## src/rtl/codec_dac_dma_master_pkg.sv

```systemverilog
// Shared types and constants for the codec DAC DMA read master.
// Latency: n/a (declarations only).
// Backpressure: n/a (declarations only).
// Contents: FSM state encoding, word size, burst-count width, burst clipping helper.
package codec_dma_pkg;

    typedef enum logic [2:0] {
        IDLE  = 3'd0,
        CHECK = 3'd1,
        REQ   = 3'd2,
        DATA  = 3'd3,
        DONE  = 3'd4
    } state_t;

    localparam int WORD_BYTES = 4;
    localparam int BCOUNT_W   = 8;

    // Burst length actually issued: a request of 0 means 1, never more than
    // the configured maximum, never more than the words still owed.
    function automatic logic [BCOUNT_W-1:0] clip_burst(
        input logic [BCOUNT_W-1:0] req_len,
        input logic [15:0]         rem_words,
        input logic [BCOUNT_W-1:0] max_len
    );
        logic [15:0] l;
        l = (req_len == '0) ? 16'd1 : {8'd0, req_len};
        if (l > {8'd0, max_len}) l = {8'd0, max_len};
        if (l > rem_words)       l = rem_words;
        return l[BCOUNT_W-1:0];
    endfunction

endpackage

```

## src/rtl/codec_dac_dma_master_if.sv

```systemverilog
// Avalon-MM burst read bus plus DAC FIFO write port of the DMA master.
// Latency: n/a (wires only).
// Backpressure: master_waitrequest stalls requests; FIFO side has none (space reserved up front).
// Modports: master (DMA block side), slave (memory + FIFO side).
interface codec_dac_dma_master_if
    import codec_dma_pkg::*;
#(
    parameter int FREE_W = 9
) ();

    logic [31:0]         master_address;
    logic                master_read;
    logic [BCOUNT_W-1:0] master_burstcount;
    logic                master_waitrequest;
    logic [31:0]         master_readdata;
    logic                master_readdatavalid;
    logic                dac_fifo_wr;
    logic [31:0]         dac_fifo_data;
    logic [FREE_W-1:0]   dac_fifo_free;

    modport master (
        output master_address, master_read, master_burstcount,
        input  master_waitrequest, master_readdata, master_readdatavalid,
        output dac_fifo_wr, dac_fifo_data,
        input  dac_fifo_free
    );

    modport slave (
        input  master_address, master_read, master_burstcount,
        output master_waitrequest, master_readdata, master_readdatavalid,
        input  dac_fifo_wr, dac_fifo_data,
        output dac_fifo_free
    );

endinterface

```

## src/rtl/codec_dac_dma_master_burst_counter.sv

```systemverilog
// Beat counter for one read burst: load with the burst length, count down per beat.
// Latency: count updates on the clock after load/dec; last is combinational from count.
// Backpressure: none; dec is ignored once the count is already zero.
// Ports: Clk, Rst_n (sync, active-high), load/load_val, dec, last (count==1).
module codec_burst_counter
    import codec_dma_pkg::*;
(
    input  logic                Clk,
    input  logic                Rst_n,
    input  logic                load,
    input  logic                dec,
    input  logic [BCOUNT_W-1:0] load_val,
    output logic                last
);

    logic [BCOUNT_W-1:0] count;

    always_ff @(posedge Clk) begin
        if (Rst_n) begin
            count <= '0;
        end else if (load) begin
            count <= load_val;
        end else if (dec && count != '0) begin
            count <= count - 1'b1;
        end
    end

    assign last = (count == BCOUNT_W'(1));

endmodule

```

## src/rtl/codec_dac_dma_master.sv

```systemverilog
// Avalon-MM burst read master: streams 32-bit DAC samples from memory into the DAC FIFO.
// Latency: request one cycle after FIFO space is seen; each read beat reaches the FIFO one cycle later.
// Backpressure: waits in CHECK until the FIFO can hold the whole burst; honours master_waitrequest.
// Ports: Clk, Rst_n (sync, active-high); cfg_* software controls; busy/done/aborted status;
//        irq (with irq_clr input only when CODEC_DMA_IRQ_EN is defined, otherwise tied 0);
//        bus = Avalon read master + DAC FIFO write port (codec_dac_dma_master_if.master).
module codec_dac_dma_master
    import codec_dma_pkg::*;
#(
    parameter int BURST_MAX = 8,
    parameter int FREE_W    = 9
) (
    input  logic        Clk,
    input  logic        Rst_n,
    input  logic        cfg_start,
    input  logic [31:0] cfg_base_addr,
    input  logic [15:0] cfg_num_words,
    input  logic [7:0]  cfg_burst_len,
    input  logic        cfg_abort,
    output logic        busy,
    output logic        done,
    output logic        aborted,
`ifdef CODEC_DMA_IRQ_EN
    input  logic        irq_clr,
`endif
    output logic        irq,
    codec_dac_dma_master_if.master bus
);

    state_t              state;
    logic [31:0]         addr;
    logic [15:0]         remaining;
    logic                abort_seen;
    logic [BCOUNT_W-1:0] len;
    logic [31:0]         free_ext;
    logic                beat_load;
    logic                beat_dec;
    logic                beat_last;

    // Burst length follows the live cfg_burst_len so software may retune it
    // between bursts; base address and word count are frozen at start.
    assign len      = clip_burst(cfg_burst_len, remaining, BCOUNT_W'(BURST_MAX));
    assign free_ext = 32'(bus.dac_fifo_free);

    assign beat_load = (state == REQ)  && !bus.master_waitrequest;
    assign beat_dec  = (state == DATA) && bus.master_readdatavalid;

    codec_burst_counter u_beat_cnt (
        .Clk      (Clk),
        .Rst_n    (Rst_n),
        .load     (beat_load),
        .dec      (beat_dec),
        .load_val (bus.master_burstcount),
        .last     (beat_last)
    );

    always_ff @(posedge Clk) begin
        if (Rst_n) begin
            state                 <= IDLE;
            busy                  <= 1'b0;
            done                  <= 1'b0;
            aborted               <= 1'b0;
            abort_seen            <= 1'b0;
            addr                  <= '0;
            remaining             <= '0;
            bus.master_read       <= 1'b0;
            bus.master_address    <= '0;
            bus.master_burstcount <= '0;
            bus.dac_fifo_wr       <= 1'b0;
            bus.dac_fifo_data     <= '0;
        end else begin
            done            <= 1'b0;
            bus.dac_fifo_wr <= 1'b0;

            // Abort is latched for the whole transfer but only acted on at a
            // burst boundary, since an issued Avalon burst must be drained.
            if (state != IDLE && cfg_abort) begin
                abort_seen <= 1'b1;
            end

            case (state)
                IDLE: begin
                    if (cfg_start) begin
                        addr       <= cfg_base_addr & ~32'(WORD_BYTES - 1);
                        remaining  <= cfg_num_words;
                        busy       <= 1'b1;
                        aborted    <= 1'b0;
                        abort_seen <= 1'b0;
                        if (cfg_num_words == '0) begin
                            state <= DONE;
                            done  <= 1'b1;
                        end else begin
                            state <= CHECK;
                        end
                    end
                end

                CHECK: begin
                    if (abort_seen || cfg_abort) begin
                        state   <= DONE;
                        done    <= 1'b1;
                        aborted <= 1'b1;
                    end else if (free_ext >= 32'(len)) begin
                        // Nothing is in flight here, so the whole burst must fit.
                        state                 <= REQ;
                        bus.master_read       <= 1'b1;
                        bus.master_address    <= addr;
                        bus.master_burstcount <= len;
                    end
                end

                REQ: begin
                    if (!bus.master_waitrequest) begin
                        bus.master_read <= 1'b0;
                        state           <= DATA;
                    end
                end

                DATA: begin
                    if (bus.master_readdatavalid) begin
                        bus.dac_fifo_wr   <= 1'b1;
                        bus.dac_fifo_data <= bus.master_readdata;
                        remaining         <= remaining - 16'd1;
                        if (beat_last) begin
                            addr <= addr + 32'(bus.master_burstcount) * 32'(WORD_BYTES);
                            if (remaining == 16'd1) begin
                                state <= DONE;
                                done  <= 1'b1;
                            end else begin
                                state <= CHECK;
                            end
                        end
                    end
                end

                DONE: begin
                    busy  <= 1'b0;
                    state <= IDLE;
                end

                default: state <= IDLE;
            endcase
        end
    end

`ifdef CODEC_DMA_IRQ_EN
    // Sticky completion interrupt; a clear coinciding with completion loses.
    always_ff @(posedge Clk) begin
        if (Rst_n) begin
            irq <= 1'b0;
        end else if (state == DONE) begin
            irq <= 1'b1;
        end else if (irq_clr) begin
            irq <= 1'b0;
        end
    end
`else
    assign irq = 1'b0;
`endif

endmodule

```

## src/flat_wrapper.sv

```systemverilog
// flat-port wrapper written by rule: the top's interface ports become plain ports
module codec_dac_dma_master_flat import codec_dma_pkg::*;
#(
    parameter int BURST_MAX = 8,
    parameter int FREE_W    = 9
)
  (Clk, Rst_n, cfg_start, cfg_base_addr, cfg_num_words, cfg_burst_len, cfg_abort, busy, done, aborted, irq, bus_master_address, bus_master_read, bus_master_burstcount, bus_master_waitrequest, bus_master_readdata, bus_master_readdatavalid, bus_dac_fifo_wr, bus_dac_fifo_data, bus_dac_fifo_free);
  codec_dac_dma_master_if #(.FREE_W(FREE_W)) bus_i ();
  input  logic Clk;
  input  logic Rst_n;
  input  logic cfg_start;
  input  logic [31:0] cfg_base_addr;
  input  logic [15:0] cfg_num_words;
  input  logic [7:0] cfg_burst_len;
  input  logic cfg_abort;
  output logic busy;
  output logic done;
  output logic aborted;
  output logic irq;
  output wire logic [$bits(bus_i.master_address)-1:0] bus_master_address;
  output wire logic [$bits(bus_i.master_read)-1:0] bus_master_read;
  output wire logic [$bits(bus_i.master_burstcount)-1:0] bus_master_burstcount;
  input wire logic [$bits(bus_i.master_waitrequest)-1:0] bus_master_waitrequest;
  input wire logic [$bits(bus_i.master_readdata)-1:0] bus_master_readdata;
  input wire logic [$bits(bus_i.master_readdatavalid)-1:0] bus_master_readdatavalid;
  output wire logic [$bits(bus_i.dac_fifo_wr)-1:0] bus_dac_fifo_wr;
  output wire logic [$bits(bus_i.dac_fifo_data)-1:0] bus_dac_fifo_data;
  input wire logic [$bits(bus_i.dac_fifo_free)-1:0] bus_dac_fifo_free;
  assign bus_master_address = bus_i.master_address;
  assign bus_master_read = bus_i.master_read;
  assign bus_master_burstcount = bus_i.master_burstcount;
  assign bus_i.master_waitrequest = bus_master_waitrequest;
  assign bus_i.master_readdata = bus_master_readdata;
  assign bus_i.master_readdatavalid = bus_master_readdatavalid;
  assign bus_dac_fifo_wr = bus_i.dac_fifo_wr;
  assign bus_dac_fifo_data = bus_i.dac_fifo_data;
  assign bus_i.dac_fifo_free = bus_dac_fifo_free;
  codec_dac_dma_master #(.BURST_MAX(BURST_MAX), .FREE_W(FREE_W)) u_core (.Clk(Clk), .Rst_n(Rst_n), .cfg_start(cfg_start), .cfg_base_addr(cfg_base_addr), .cfg_num_words(cfg_num_words), .cfg_burst_len(cfg_burst_len), .cfg_abort(cfg_abort), .busy(busy), .done(done), .aborted(aborted), .irq(irq), .bus(bus_i));
endmodule
```

## config.mk

```make
export PLATFORM = ihp-sg13g2
export DESIGN_NAME = codec_dac_dma_master_flat
export DESIGN_NICKNAME = d
export VERILOG_FILES = /design/src/rtl/codec_dac_dma_master_pkg.sv /design/src/rtl/codec_dac_dma_master_if.sv /design/src/rtl/codec_dac_dma_master_burst_counter.sv /design/src/rtl/codec_dac_dma_master.sv /design/src/flat_wrapper.sv
export SDC_FILE = /design/constraint.sdc
export NUM_CORES = 1
export LEC_CHECK = 0
export BUFFER_PORTS_ARGS = -buffer_cell sg13g2_buf_2
export CAP_MARGIN = 0
export CORE_MARGIN = 20
export CORE_UTILIZATION = 40
export CTS_CLUSTER_DIAMETER = 120
export CTS_CLUSTER_SIZE = 8
export DETAILED_ROUTE_END_ITERATION = 10
export PLACE_DENSITY_LB_ADDON = 0.15
export SYNTH_ARGS = -nofsm -noshare
export SYNTH_HDL_FRONTEND = slang
export SYNTH_HIERARCHICAL = 1
export SYNTH_SLANG_ARGS = --single-unit
```

## constraint.sdc

```tcl
create_clock -name Clk -period 2.6 [get_ports Clk]
set_clock_uncertainty 0.15 [all_clocks]
set_input_delay 0.52 -clock Clk [delete_from_list [all_inputs] [get_ports Clk]]
set_output_delay 0.52 -clock Clk [all_outputs]
set_load 0.05 [all_outputs]
```

* After elaboration in Yosys (flattened, before gate mapping)
Cells that the tools add are included.
** Storage, ports and cells
- Output and inout bits :: 78
- Flip-flop bits (word level) :: 137
- Bits of input ports :: 103
- Word-level logic and storage cells :: 101
** Operators by class
- Order comparisons :: 3
- Bitwise gates (word level) :: 2
- Eq/ne operators :: 14
- Add/subtract/negate cells :: 3
- Reductions and logical operators :: 25
- Mux-type cells :: 41
** Operators with widths (number)
- $mux 32 :: 3
- $pmux 32 s2 :: 1
- $mux 8 :: 5
- $add 32x10->32 :: 1
- $mux 16 :: 2
- $pmux 16 s2 :: 1
- $mux 3 :: 8
- $eq 16x1->1 const B :: 1
- $gt 16x4->1 const B :: 1
- $gt 8x16->1 :: 1
- $logic_not 16->1 :: 1
- $mux 1 :: 16
- $sub 16x1->16 const B :: 1
- $pmux 3 s4 :: 1
- $reduce_bool 2->1 :: 5
- $ge 9x8->1 :: 1
- $reduce_and 3->1 :: 3
- $eq 8x1->1 const B :: 1
- $logic_not 8->1 :: 1
- $ne 2x2->1 const B :: 4
- $reduce_and 4->1 :: 2
- $reduce_bool 8->1 :: 1
- $sub 8x1->8 const B :: 1
- $eq 3x2->1 const B :: 2
- other kinds (15) :: 24

* Logic depth before layout (Yosys ltp)
Gate-level depths: netlist of the first run.
- Depth after elaboration :: 10
- Depth in mapped cells :: 12
- Depth with buffers taken out :: 10

* Cells and area by module
Netlist of the first run, hierarchy kept.
** By module, submodules not included
- codec_dac_dma_master :: instances 1, area each 12913.9 um2, cells an instance 860, sequential area each 5927.6 um2
- codec_burst_counter :: instances 1, area each 961.6 um2, cells an instance 63, sequential area each 391.9 um2

* Worst setup path after synthesis of the first run
Ideal clock, no wire load.
- Path type :: input -> register
- Start :: input port cfg_burst_len[3]
- End :: register u_core.state[0]
- Path buffers :: 3
- Arrival time :: 1782 ps
- Data required time :: 2328 ps
- Setup time :: 122 ps
- Stages on the path :: 10
- Path slack :: 546 ps
- Path through :: nor3_2 > and2_1 > buf_4 > nand3b_1 > a221oi_1 > buf_4 > mux2_1 > buf_4 > a221oi_1 > mux2_1
** Between the ends
- Word-level cells in the longest chain between the ends :: 9
** Ends and longest elaborated chain
- start, declared :: RTL line flat_wrapper.sv:14 : input logic [7:0] cfg_burst_len;
- $logic_not 8->1 :: RTL line codec_dac_dma_master_pkg.sv:26 : l = (req_len == '0) ? 16'd1 : {8'd0, req_len};
- $mux 8 (*) :: RTL line codec_dac_dma_master_pkg.sv:26
- $gt 16x4->1 :: RTL line codec_dac_dma_master_pkg.sv:27 : if (l > {8'd0, max_len}) l = {8'd0, max_len};
- $mux 8 (*) :: RTL line codec_dac_dma_master_pkg.sv:27
- $gt 8x16->1 :: RTL line codec_dac_dma_master_pkg.sv:28 : if (l > rem_words) l = rem_words;
- $mux 8 (*) :: RTL line codec_dac_dma_master_pkg.sv:28
- $ge 9x8->1 (*) :: RTL line codec_dac_dma_master.sv:103 : end else if (free_ext >= 32'(len)) begin
- $ne 3x1->1 (no source line) (*)
- $reduce_and 5->1 (no source line) (*)
- end signal, assigned :: RTL line codec_dac_dma_master.sv:100 : state <= DONE;
- end signal, assigned :: RTL line codec_dac_dma_master.sv:105 : state <= REQ;
- end signal, assigned :: RTL line codec_dac_dma_master.sv:115 : state <= DATA;
- end, declared :: RTL line codec_dac_dma_master.sv:30 : state_t state;
Mark *: on every way between the ends. The rest lies on a longest branch, timed or not.
A chain may end at the register's enable or synchronous reset.

* Worst setup path after layout of the first run
- Start :: register u_core.state[2]
- End :: register u_core.remaining[14]
** Between the ends
- Word-level cells in the longest chain between the ends :: 3
** Ends and longest elaborated chain
- start signal, assigned :: RTL line codec_dac_dma_master.sv:59 : state <= IDLE;
- start signal, assigned :: RTL line codec_dac_dma_master.sv:90 : state <= DONE;
- start signal, assigned :: RTL line codec_dac_dma_master.sv:93 : state <= CHECK;
- $eq 3x2->1 or $logic_not 3->1 (tied branches) :: RTL line codec_dac_dma_master.sv:81 : case (state)
- $ne 2x2->1 (no source line) or $reduce_bool 2->1 (tied branches)
- $reduce_and 3->1 (no source line)
- end signal, assigned :: RTL line codec_dac_dma_master.sv:85 : remaining <= cfg_num_words;
- end signal, assigned :: RTL line codec_dac_dma_master.sv:123 : remaining <= remaining - 16'd1;
- end, declared :: RTL line codec_dac_dma_master.sv:32 : logic [15:0] remaining;
Several ways; a longest one is shown, not always the timed one.

==> results.yml, run 1 <==
run_status:
  status: "finished, violations left"
  failed_checks: "max-fanout violations"
timing:
  slew_headroom_pct: 82.8
  final.period_utilization_pct: 85.4
  grt_setup_unrepaired: "no"
  timing_max_transition_violations_final: 0
  worstMarginPinSlew_ps: 432
  fin_crit_ps: 2220
  maxClockFrequency_ghz: 0.451
  timing_hold_violations_final: 0
  finalSetupViolations: 0
  final.hold.worst_slack_ps: 133
  fanout_violations: 1
  final.setup.tns_ps: 0
cts:
  post_cts.repair.setup_buffers: 0
  clock_tree.htree_level_count: 5
  tritoncts: "done"
  holdBufCountCts: 0
  clock_latency_ps: 380
  cts_resized: 0
  cts_inserted_buffers: 49
  path_clk_slew_ps: 30
  clock_sink_count: 129
  cts.root.buffer_cell: "buf_8"
  cts_buffer_depth: 3
setup_path:
  worstReg2RegStart: "u_core/state[2]"
  critPathCaptureType: "flip-flop"
  timing.critical_path.buf_inv: 2
  worst_path_max_fanout: 8
  critPathSlowestCell: "nor2_1"
  crit_cells: 9
  path_cells: "nand2b_1, nor2_1, nand2_1, a21oi_1, buf_1, buf_1, o21ai_1, a22oi_1, nor2_1"
  cp-start-kind: "flip-flop"
  cp_arrival_ps: 2300
  ff2ff_path_depth: 9
  worstPathRequired_ps: 2680
  slowest_cell_delay_on_critical_path_ps: 350
  rr_endpoint: "u_core/remaining[14]"
  worst_path_dominant_cell_family: "simple AND/OR/NAND/NOR gates"
  critPathKind: "flip-flop to flip-flop"
  ff2ff_setup_slack_ps: 380
power_and_ir_drop:
  vdd.ir_drop.worst_v: 0.0129
  share_clk_of_total_power_pct: 32.8
  leakage_nw: 1080
  power_density_nw_per_um2: 443
  power.net_switching_mw: 2.17
  cell_internal_pwr_mw: 5.68
  share_seq_of_total_power_pct: 44.2
  switching_share_of_power_pct: 27.6
  p_comb_share_pct: 23.0
die:
  effective_utilization_at_floorplan_pct: 41.2
  ioPinCount: 181
  die_area_um2: 51200
  fp-row-count: 48
  die_w_um: 226
  core_area_um2: 33700
  die_h_um: 226
  tapcell.inserted: 0
cells_and_area:
  drive_gt1_share_pct: 18.7
  final-seq-area_um2: 6320
  fillerInstances: 2024
  finish.utilization_pct: 52.7
  leading_cell_type_in_the_layout_fill_and_taps_excluded: "buf_2"
  area_growth_pct: 27.9
  most_frequent_cells_in_the_layout: "175 x buf_2, 129 x dfrbpq_1, 129 x tiehi, 113 x nand2_1, 105 x a21oi_1"
  final_nets: 1385
  multi_input_area_um2: 6550
  antenna-diode-count: 0
yosys:
  synth.area.top_cells: "dfrbpq_1 46%, a21oi_1 6.9%, o21ai_1 6.2%"
  synth_seq_cells: 129
  syn_area_per_cell_um2: 15.0
  synth_top_area_share_pct: 45.5
  syn-cell-area_um2: 13900
  yosysSeqAreaShare_pct: 45.5
  post-synth-top-area-cell: "dfrbpq_1"
  ys.warnings.count: 5
  synth_cell_types: 38
  synth_flop_cell: "dfrbpq_1"
  syn_inst: 923
hold_path:
  worst_hold_startpoint: "u_core/busy"
  min_delay_worst_endpoint: "u_core/busy"
  hold_path.class: "flip-flop to flip-flop"
  min_path_cells: 2
placement:
  place.port_buffers: 171
  dpl.hpwl_mm: 26.9
  routabilityCongestion: 0.555
global_routing:
  pin_count_of_the_biggest_net_entering_global_routing: 17
  globalRoute.totalOverflow: 0
  grt_use_total_pct: 8.72
  number_of_antenna_violations_at_the_first_check_in_global_routing: 0
  grt_pass1_wl_mm: 51.3
  first_global_vias: 7482
routing:
  wl_metal2_mm: 16.7
  metal3RoutedLength_mm: 16.2
  wl_per_cell_um: 26.3
  routed-wl-metal4_um: 746
  drt-total-wl_mm: 33.7
  remaining_drc_errors: 0
  dr.pass1.iters: 5
  detail_route.iter0.violations: 360
  num_vias: 7309
  ant_nets: 0
  via_density_per_instance: 5.71
run:
  max-cap-violations: 0
-- worst max-delay path by stage --
stage / startpoint / endpoint / slack [ps]
2_1_floorplan: cfg_burst_len[3] / u_core/state[0] / 550
3_3_place_gp: cfg_burst_len[3] / u_core/state[0] / 300
3_5_place_dp: cfg_burst_len[3] / u_core/bus.master_address[16] / 270
4_1_cts: u_core/state[2] / u_core/remaining[9] / 330
5_1_grt: u_core/state[2] / u_core/remaining[14] / 140
6_report: u_core/state[2] / u_core/remaining[14] / 380
-- registers in the layout, summed over array words and instances, names as in the netlist --
| register | flops |
|---|---|
| u_core/bus.master_burstcount | 4 |
| u_core/bus.dac_fifo_data | 32 |
| u_core/aborted | 1 |
| u_core/bus.master_address | 30 |
| u_core/done | 1 |
| u_core/abort_seen | 1 |
| u_core/u_beat_cnt/count | 8 |
| u_core/bus.master_read | 1 |
| u_core/remaining | 16 |
| u_core/addr | 30 |
| u_core/bus.dac_fifo_wr | 1 |
| u_core/state | 3 |
| u_core/busy | 1 |
-- final cells by class --
| class | count | area share, % |
|---|---|---|
| tie | 140 | 5.72 |
| multi-input combinational | 675 | 36.9 |
| clock inverter | 1 | 0.0307 |
| inverter | 26 | 0.797 |
| sequential | 129 | 35.6 |
| clock buffer | 49 | 8.47 |
| timing repair buffer | 261 | 12.5 |
-- through the flow --
| stage | cells | power (mW) | setup WS (ps) | cell area, um2 |
|---|---|---|---|---|
| after floorplan | 1060 | 4.78 | 546 | 14900 |
| after global placement | 1231 | 5.26 | 301 | 16200 |
| after detailed placement | 1231 | 5.28 | 270 | 16200 |
| after CTS | 1281 | 7.88 | 326 | 17700 |
| after global routing | 1281 | 8.24 | 136 | 17700 |
| final | 1281 | 7.86 | 381 | 17700 |
-- synth_stat cells, types with 6 or more instances --
| master | count |
|---|---|
| dfrbpq_1 | 129 |
| nand2_1 | 113 |
| a21oi_1 | 105 |
| o21ai_1 | 95 |
| nor2_1 | 68 |
| buf_1 | 57 |
| nand3_1 | 43 |
| a22oi_1 | 27 |
| inv_1 | 26 |
| mux2_1 | 24 |
| nand2b_1 | 23 |
| nor2b_1 | 20 |
| nor3_1 | 20 |
| buf_2 | 19 |
| and2_1 | 17 |
| nand4_1 | 17 |
| a221oi_1 | 16 |
| nor4_1 | 14 |
| a21o_1 | 13 |
| and3_1 | 12 |
| buf_4 | 8 |
| nand3b_1 | 8 |
| and4_1 | 7 |
| buf_8 | 6 |
-- tightest hold or removal path: cells and delay by family (launching register included) --
| family | cells | cell delay [ps] |
|---|---|---|
| AO/OA/AOI/OAI | 1 | 40 |
| AND/OR/NAND/NOR | 1 | 30 |
| flip-flops | 1 | 180 |
-- cell families after synthesis --
family / share of synthesized area [%]
other: 0.157
and+or+nand+nor: 25.0
xor gates and xnor gates: 0.523
muxes: 3.28
buffers and inverters: 7.10
AOI/OAI and AO/OA: 18.4
DFF: 45.5
-- power by group through the flow --
stage / Clock (mW) / Sequential [mW] / Combinational (mW)
2_1_floorplan: 0 / 3.50 / 1.27
3_3_place_gp: 0 / 3.49 / 1.76
3_5_place_dp: 0 / 3.50 / 1.79
4_1_cts: 2.61 / 3.48 / 1.80
5_1_grt: 2.72 / 3.52 / 2.00
6_report: 2.58 / 3.47 / 1.80
-- routing by layer --
layer   track usage, %  vias to the layer above  share of wire, %
Metal5               0                        -                 0
Metal4           0.120                        0               2.2
Metal3            15.1                      141                48
Metal2            20.2                     3254                50
Metal1               -                     3914                 -
Note: power is estimated with default switching activity, not from simulation.
==> run 2: changes to the inputs <==
--- a/config.mk
+++ b/config.mk
@@ -5,6 +5,7 @@
 export SDC_FILE = /design/constraint.sdc
 export NUM_CORES = 1
 export LEC_CHECK = 0
+export ABC_AREA = 1
 export BUFFER_PORTS_ARGS = -buffer_cell sg13g2_buf_2
 export CAP_MARGIN = 0
 export CORE_MARGIN = 20
@@ -13,6 +14,7 @@
 export CTS_CLUSTER_SIZE = 8
 export DETAILED_ROUTE_END_ITERATION = 10
 export PLACE_DENSITY_LB_ADDON = 0.15
+export SETUP_SLACK_MARGIN = 0.05
 export SYNTH_ARGS = -nofsm -noshare
 export SYNTH_HDL_FRONTEND = slang
 export SYNTH_HIERARCHICAL = 1
==> results.yml, run 2 <==
yosys:
  synth_top_area_share_pct: 50.1
  synth_cell_types: 30
  syn-cell-area_um2: 12600
  syn_inst: 871
  syn_area_per_cell_um2: 14.5
  synthTopCellsByCount: "156 x a21oi_1, 129 x dfrbpq_1, 128 x o21ai_1"
  synth_seq_cells: 129
  yosysSeqAreaShare_pct: 50.1
  synth.area.top_cells: "dfrbpq_1 50%, a21oi_1 11%, o21ai_1 9.2%"
  ys.warnings.count: 5
  synthMostInstantiatedCell: "a21oi_1"
  synth_flop_cell: "dfrbpq_1"
  post-synth-top-area-cell: "dfrbpq_1"
hold_path:
  worst_hold_startpoint: "u_core/bus.master_address[2]"
  min_delay_worst_endpoint: "u_core/bus.master_address[2]"
  min_path_cells: 2
  hold_path.class: "flip-flop to flip-flop"
die:
  ioPinCount: 181
  fp-row-count: 46
  effective_utilization_at_floorplan_pct: 40.9
  core_area_um2: 30800
  die_w_um: 218
  die_area_um2: 47300
  die_h_um: 218
  tapcell.inserted: 0
cells_and_area:
  stdcell_count: 1273
  layout.cell_area.non_filler_um2: 17100
  regs_by_ff_count: "u_core/bus.dac_fifo_data x32, u_core/addr x30, u_core/bus.master_address x30"
  final_nets: 1375
  finish.utilization_pct: 55.6
  largest_register_ffs: 32
  max_flop_register: "u_core/bus.dac_fifo_data"
  antenna-diode-count: 0
  leading_cell_type_in_the_layout_fill_and_taps_excluded: "buf_2"
  most_frequent_cells_in_the_layout: "178 x buf_2, 156 x a21oi_1, 129 x tiehi, 128 x o21ai_1, 126 x dfrbpq_1"
  area_growth_pct: 35.9
  drive_gt1_share_pct: 20.6
global_routing:
  grt_pass1_wl_mm: 43.8
  first_global_vias: 6796
  grt_use_total_pct: 8.00
  globalRoute.totalOverflow: 0
  number_of_antenna_violations_at_the_first_check_in_global_routing: 0
  pin_count_of_the_biggest_net_entering_global_routing: 17
setup_path:
  path_cells: "xor2_1, nand2_2, nand3_1, nand4_1, buf_2, nor3_2, nand4_1, buf_2, nor3_2, nand4_1, buf_2, nor3_2, buf_8, nand2_2, nor2b_2, nand2b_1, nand3_1, nand2b_2, a21oi_2"
  critPathKind: "flip-flop to flip-flop"
  ff2ff_setup_slack_ps: 180
  worst_path_dominant_cell_family: "simple AND/OR/NAND/NOR gates"
  critPathCaptureType: "flip-flop"
  cp_arrival_ps: 2510
  critPathSlowestCell: "dfrbpq_1"
  worstReg2RegStart: "u_core/bus.master_burstcount[2]"
  slowest_cell_delay_on_critical_path_ps: 230
  timing.critical_path.buf_inv: 4
  worst_path_max_fanout: 5
  ff2ff_path_depth: 19
  worstPathRequired_ps: 2690
  rr_endpoint: "u_core/addr[30]"
  cp-start-kind: "flip-flop"
timing:
  maxClockFrequency_ghz: 0.413
  final.setup.worst_slack_ps: 181
  fin_crit_ps: 2420
  worstMarginPinSlew_ps: 440
  fanout_violations: 1
  finalSetupViolations: 0
  timing_hold_violations_final: 0
  final.hold.worst_slack_ps: 134
  timing_max_transition_violations_final: 0
  grt_setup_unrepaired: "yes"
  final.period_utilization_pct: 93.0
  final.setup.tns_ps: 0
  slew_headroom_pct: 82.5
placement:
  routabilityCongestion: 0.553
  dp.cells: 1208
  dp_slack_ps: -144
  placed_area_um2: 15500
  dpl.hpwl_mm: 22.6
  place.port_buffers: 171
cts:
  clock_sink_count: 129
  clock_tree.htree_level_count: 5
  cts_buffer_depth: 3
  cts.root.buffer_cell: "buf_8"
  tritoncts: "done"
  cts_inserted_buffers: 49
  path_clk_slew_ps: 30
  holdBufCountCts: 0
  clock_latency_ps: 370
routing:
  remaining_drc_errors: 0
  drt-total-wl_mm: 28.6
  ant_nets: 0
  dr.pass1.iters: 4
  wl_per_cell_um: 22.4
  num_vias: 6562
  via_density_per_instance: 5.15
  detail_route.iter0.violations: 264
run_status:
  status: "finished, violations left"
  failed_checks: "max-fanout violations"
run:
  max-cap-violations: 0
power_and_ir_drop:
  leakage_nw: 934
  design_power_total_mw: 8.03
  power_density_nw_per_um2: 469
  vdd.ir_drop.worst_v: 0.0103
run 2: cell count changes in the layout (fill, tap and decap cells not counted), moves of 11 or more:
cell / previous run / this run
a21oi_1: 105 / 156
a22oi_1: 27 / 5
and2_1: 17 / 3
and3_1: 12 / 0
inv_1: 27 / 115
mux2_1: 24 / 0
nand2_1: 113 / 79
nand3_1: 43 / 19
nand4_1: 17 / 6
nor2_1: 68 / 57
nor2b_1: 20 / 9
o21ai_1: 95 / 128
run 2: area by class of cell:
cell class	count	area, um2
clock inverter	1	5.44
inverter	114	621
clock buffer	51	1520
sequential	129	6330
tie	140	1020
multi-input combinational	566	5210
timing repair buffer	272	2430
fill	1829	13700
run 2: kinds of logic (layout without fill, tap and decap cells):
| logic type | Yosys count | in the layout | share of synthesized area, % |
|---|---|---|---|
| AO/OA/AOI/OAI | 313 | 313 | 23.4 |
| AND/OR/NAND/NOR | 233 | 233 | 15.6 |
| flip-flops | 129 | 129 | 50.1 |
| buffers and inverters | 173 | 438 | 8.43 |
| other | 3 | 140 | 0.173 |
| XOR/XNOR | 20 | 20 | 2.30 |
run 2: power breakdown:
group,internal [mW],switching [mW],total [mW]
Combinational,0.669,1.22,1.89
Sequential,3.33,0.230,3.56
Clock,1.83,0.745,2.58
run 2: worst max-delay path by stage:
stage	startpoint	to	slack (ps)	cells past startpoint
after floorplan	cfg_burst_len[7]	u_core/bus.master_address[6]	40	24
after global placement	cfg_burst_len[7]	u_core/bus.master_address[22]	-110	23
after detailed placement	cfg_burst_len[7]	u_core/bus.master_address[24]	-140	23
after CTS	u_core/addr[2]	u_core/addr[30]	90	18
after global routing	u_core/bus.master_burstcount[0]	u_core/addr[30]	20	20
final	u_core/bus.master_burstcount[2]	u_core/addr[30]	180	19
run 2: worst min-delay path, cell delays in order (launching register included):
cell and delay (ps):
dfrbpq_1 170, inv_1 30, a21oi_1 50
run 2: layer usage:
metal	vias up	global-route usage [%]	routed length, um
Metal5	-	0	0
Metal4	0	0	359
Metal3	63	13.5	13100
Metal2	2839	19.1	15100
Metal1	3660	-	-
run 2: what timing repair did:
item,4_1_cts,5_1_grt
pin swaps,1,7
setup endpoints to repair,6,40
hold endpoints to repair,0,0
setup buffers,3,10
resized for setup,0,2
==> run 3: changes to the inputs <==
--- a/config.mk
+++ b/config.mk
@@ -9,7 +9,7 @@
 export BUFFER_PORTS_ARGS = -buffer_cell sg13g2_buf_2
 export CAP_MARGIN = 0
 export CORE_MARGIN = 20
-export CORE_UTILIZATION = 40
+export CORE_UTILIZATION = 55
 export CTS_CLUSTER_DIAMETER = 120
 export CTS_CLUSTER_SIZE = 8
 export DETAILED_ROUTE_END_ITERATION = 10
==> results.yml, run 3 (synthesis results as in run 2) <==
die:
  die_area_um2: 36600
  die_w_um: 191
  core_area_um2: 22300
  ioPinCount: 181
  effective_utilization_at_floorplan_pct: 56.6
  die_h_um: 191
  tapcell.inserted: 0
  fp-row-count: 39
routing:
  metal3RoutedLength_mm: 12.1
  detail_route.iter0.violations: 387
  via_density_per_instance: 5.32
  drt-total-wl_mm: 28.0
  ant_nets: 0
  num_vias: 6809
  wl_metal2_mm: 15.0
  wl_per_cell_um: 21.9
  dr.pass1.iters: 4
  remaining_drc_errors: 0
  routed-wl-metal4_um: 887
timing:
  timing_hold_violations_final: 0
  fin_crit_ps: 2400
  worstMarginPinSlew_ps: 357
  slew_headroom_pct: 85.7
  maxClockFrequency_ghz: 0.417
  final.period_utilization_pct: 92.3
  final.setup.worst_slack_ps: 200
  finalSetupViolations: 0
  grt_setup_unrepaired: "yes"
  final.hold.worst_slack_ps: 131
  fanout_violations: 1
  timing_max_transition_violations_final: 0
cells_and_area:
  layout.cell_area.non_filler_um2: 17200
  final-seq-area_um2: 6330
  stdcell_count: 1279
  leading_cell_type_in_the_layout_fill_and_taps_excluded: "buf_2"
  fillerInstances: 1023
  finish.utilization_pct: 77.0
  multi_input_area_um2: 5220
  area_growth_pct: 36.1
  antenna-diode-count: 0
  regs_by_ff_count: "u_core/bus.dac_fifo_data x32, u_core/addr x30, u_core/bus.master_address x30"
  drive_gt1_share_pct: 20.6
  most_frequent_cells_in_the_layout: "176 x buf_2, 155 x a21oi_1, 129 x tiehi, 128 x o21ai_1, 125 x dfrbpq_1"
  max_flop_register: "u_core/bus.dac_fifo_data"
  largest_register_ffs: 32
  final_nets: 1382
cts:
  tritoncts: "done"
  clock_tree.htree_level_count: 5
  cts_inserted_buffers: 49
  clock_sink_count: 129
  holdBufCountCts: 0
  cts.root.buffer_cell: "buf_8"
  clock_latency_ps: 370
  path_clk_slew_ps: 20
  cts_buffer_depth: 3
placement:
  dpl.hpwl_mm: 21.6
  routabilityCongestion: 0.553
  dp_slack_ps: -211
  placed_area_um2: 15500
  place.port_buffers: 171
  dp.cells: 1214
global_routing:
  pin_count_of_the_biggest_net_entering_global_routing: 17
  number_of_antenna_violations_at_the_first_check_in_global_routing: 0
  grt_pass1_wl_mm: 43.2
  first_global_vias: 6788
  globalRoute.totalOverflow: 0
  grt_use_total_pct: 10.2
run_status:
  status: "finished, violations left"
  failed_checks: "max-fanout violations"
setup_path:
  worstPathRequired_ps: 2690
  cp_arrival_ps: 2490
  cp-start-kind: "flip-flop"
  worst_path_dominant_cell_family: "simple AND/OR/NAND/NOR gates"
  ff2ff_setup_slack_ps: 200
  worst_path_max_fanout: 4
  critPathKind: "flip-flop to flip-flop"
  path_cells: "nor2_2, o21ai_1, nand2_2, nand3_1, nand4_1, nor3_2, nand4_1, nor3_2, nand4_1, buf_2, nor3_2, nand2_2, nor2b_2, nand2b_1, nand3_1, nand2b_2, a21oi_2"
  timing.critical_path.buf_inv: 1
  critPathSlowestCell: "dfrbpq_2"
  critPathCaptureType: "flip-flop"
  slowest_cell_delay_on_critical_path_ps: 200
power_and_ir_drop:
  power_density_nw_per_um2: 470
  leakage_nw: 430
  vdd.ir_drop.worst_v: 0.00788
run:
  max-cap-violations: 0
hold_path:
  hold_path.class: "flip-flop to flip-flop"
run 3: cell count changes in the layout (fill, tap and decap cells not counted), sizes merged:
cell / delta
buf: +6
run 3: layer usage:
layer,track usage (%),part of all wire (%),up-vias
Metal1,-,-,3680
Metal2,25.8,54,2962
Metal3,16.1,43,167
Metal4,0.0615,3.2,0
Metal5,0,0,-
run 3: timing repair:
item | in CTS | in global routing
setup endpoints to repair | 1 | 43
setup buffers | 1 | 14
resized for setup | 0 | 8
pin swaps | 1 | 9
run 3: final timing paths:
path	from	to	depth (start not counted)
setup / recovery	u_core/addr[3]	u_core/addr[30]	17
hold / removal	u_core/bus.master_address[3]	u_core/bus.master_address[3]	2
setup reg to reg	u_core/addr[3]	u_core/addr[30]	17
hold reg to reg	u_core/bus.master_address[3]	u_core/bus.master_address[3]	2
run 3: worst reg2reg max path, stage by stage, from the launching register on:
cell      delay (ps)
dfrbpq_2         200
nor2_2            50
o21ai_1          180
nand2_2           90
nand3_1           60
nand4_1          150
nor3_2           160
nand4_1          180
nor3_2           150
nand4_1          110
buf_2            120
nor3_2           160
nand2_2          120
nor2b_2          120
nand2b_1         100
nand3_1           90
nand2b_2          50
a21oi_2           50
run 3: final cells by class:
cell class,count,share of cell area [%]
clock inverter,1,0.0317
multi-input combinational,566,30.4
timing repair buffer,279,14.3
sequential,129,36.9
inverter,114,3.63
tie,140,5.92
clock buffer,50,8.81
run 3: report_power, final:
part / total, mW / internal [mW] / switching [mW]
logic: 1.95 / 0.681 / 1.26
clock network: 2.55 / 1.83 / 0.723
registers: 3.57 / 3.33 / 0.238
run 3: stage by stage:
stage | power [mW] | TNS (ps)
CTS | 8.05 | 0
finish | 8.07 | 0
floorplan | 4.84 | 0
global route | 8.43 | -59.0
detailed placement | 5.46 | -5080
global placement | 5.41 | -2590
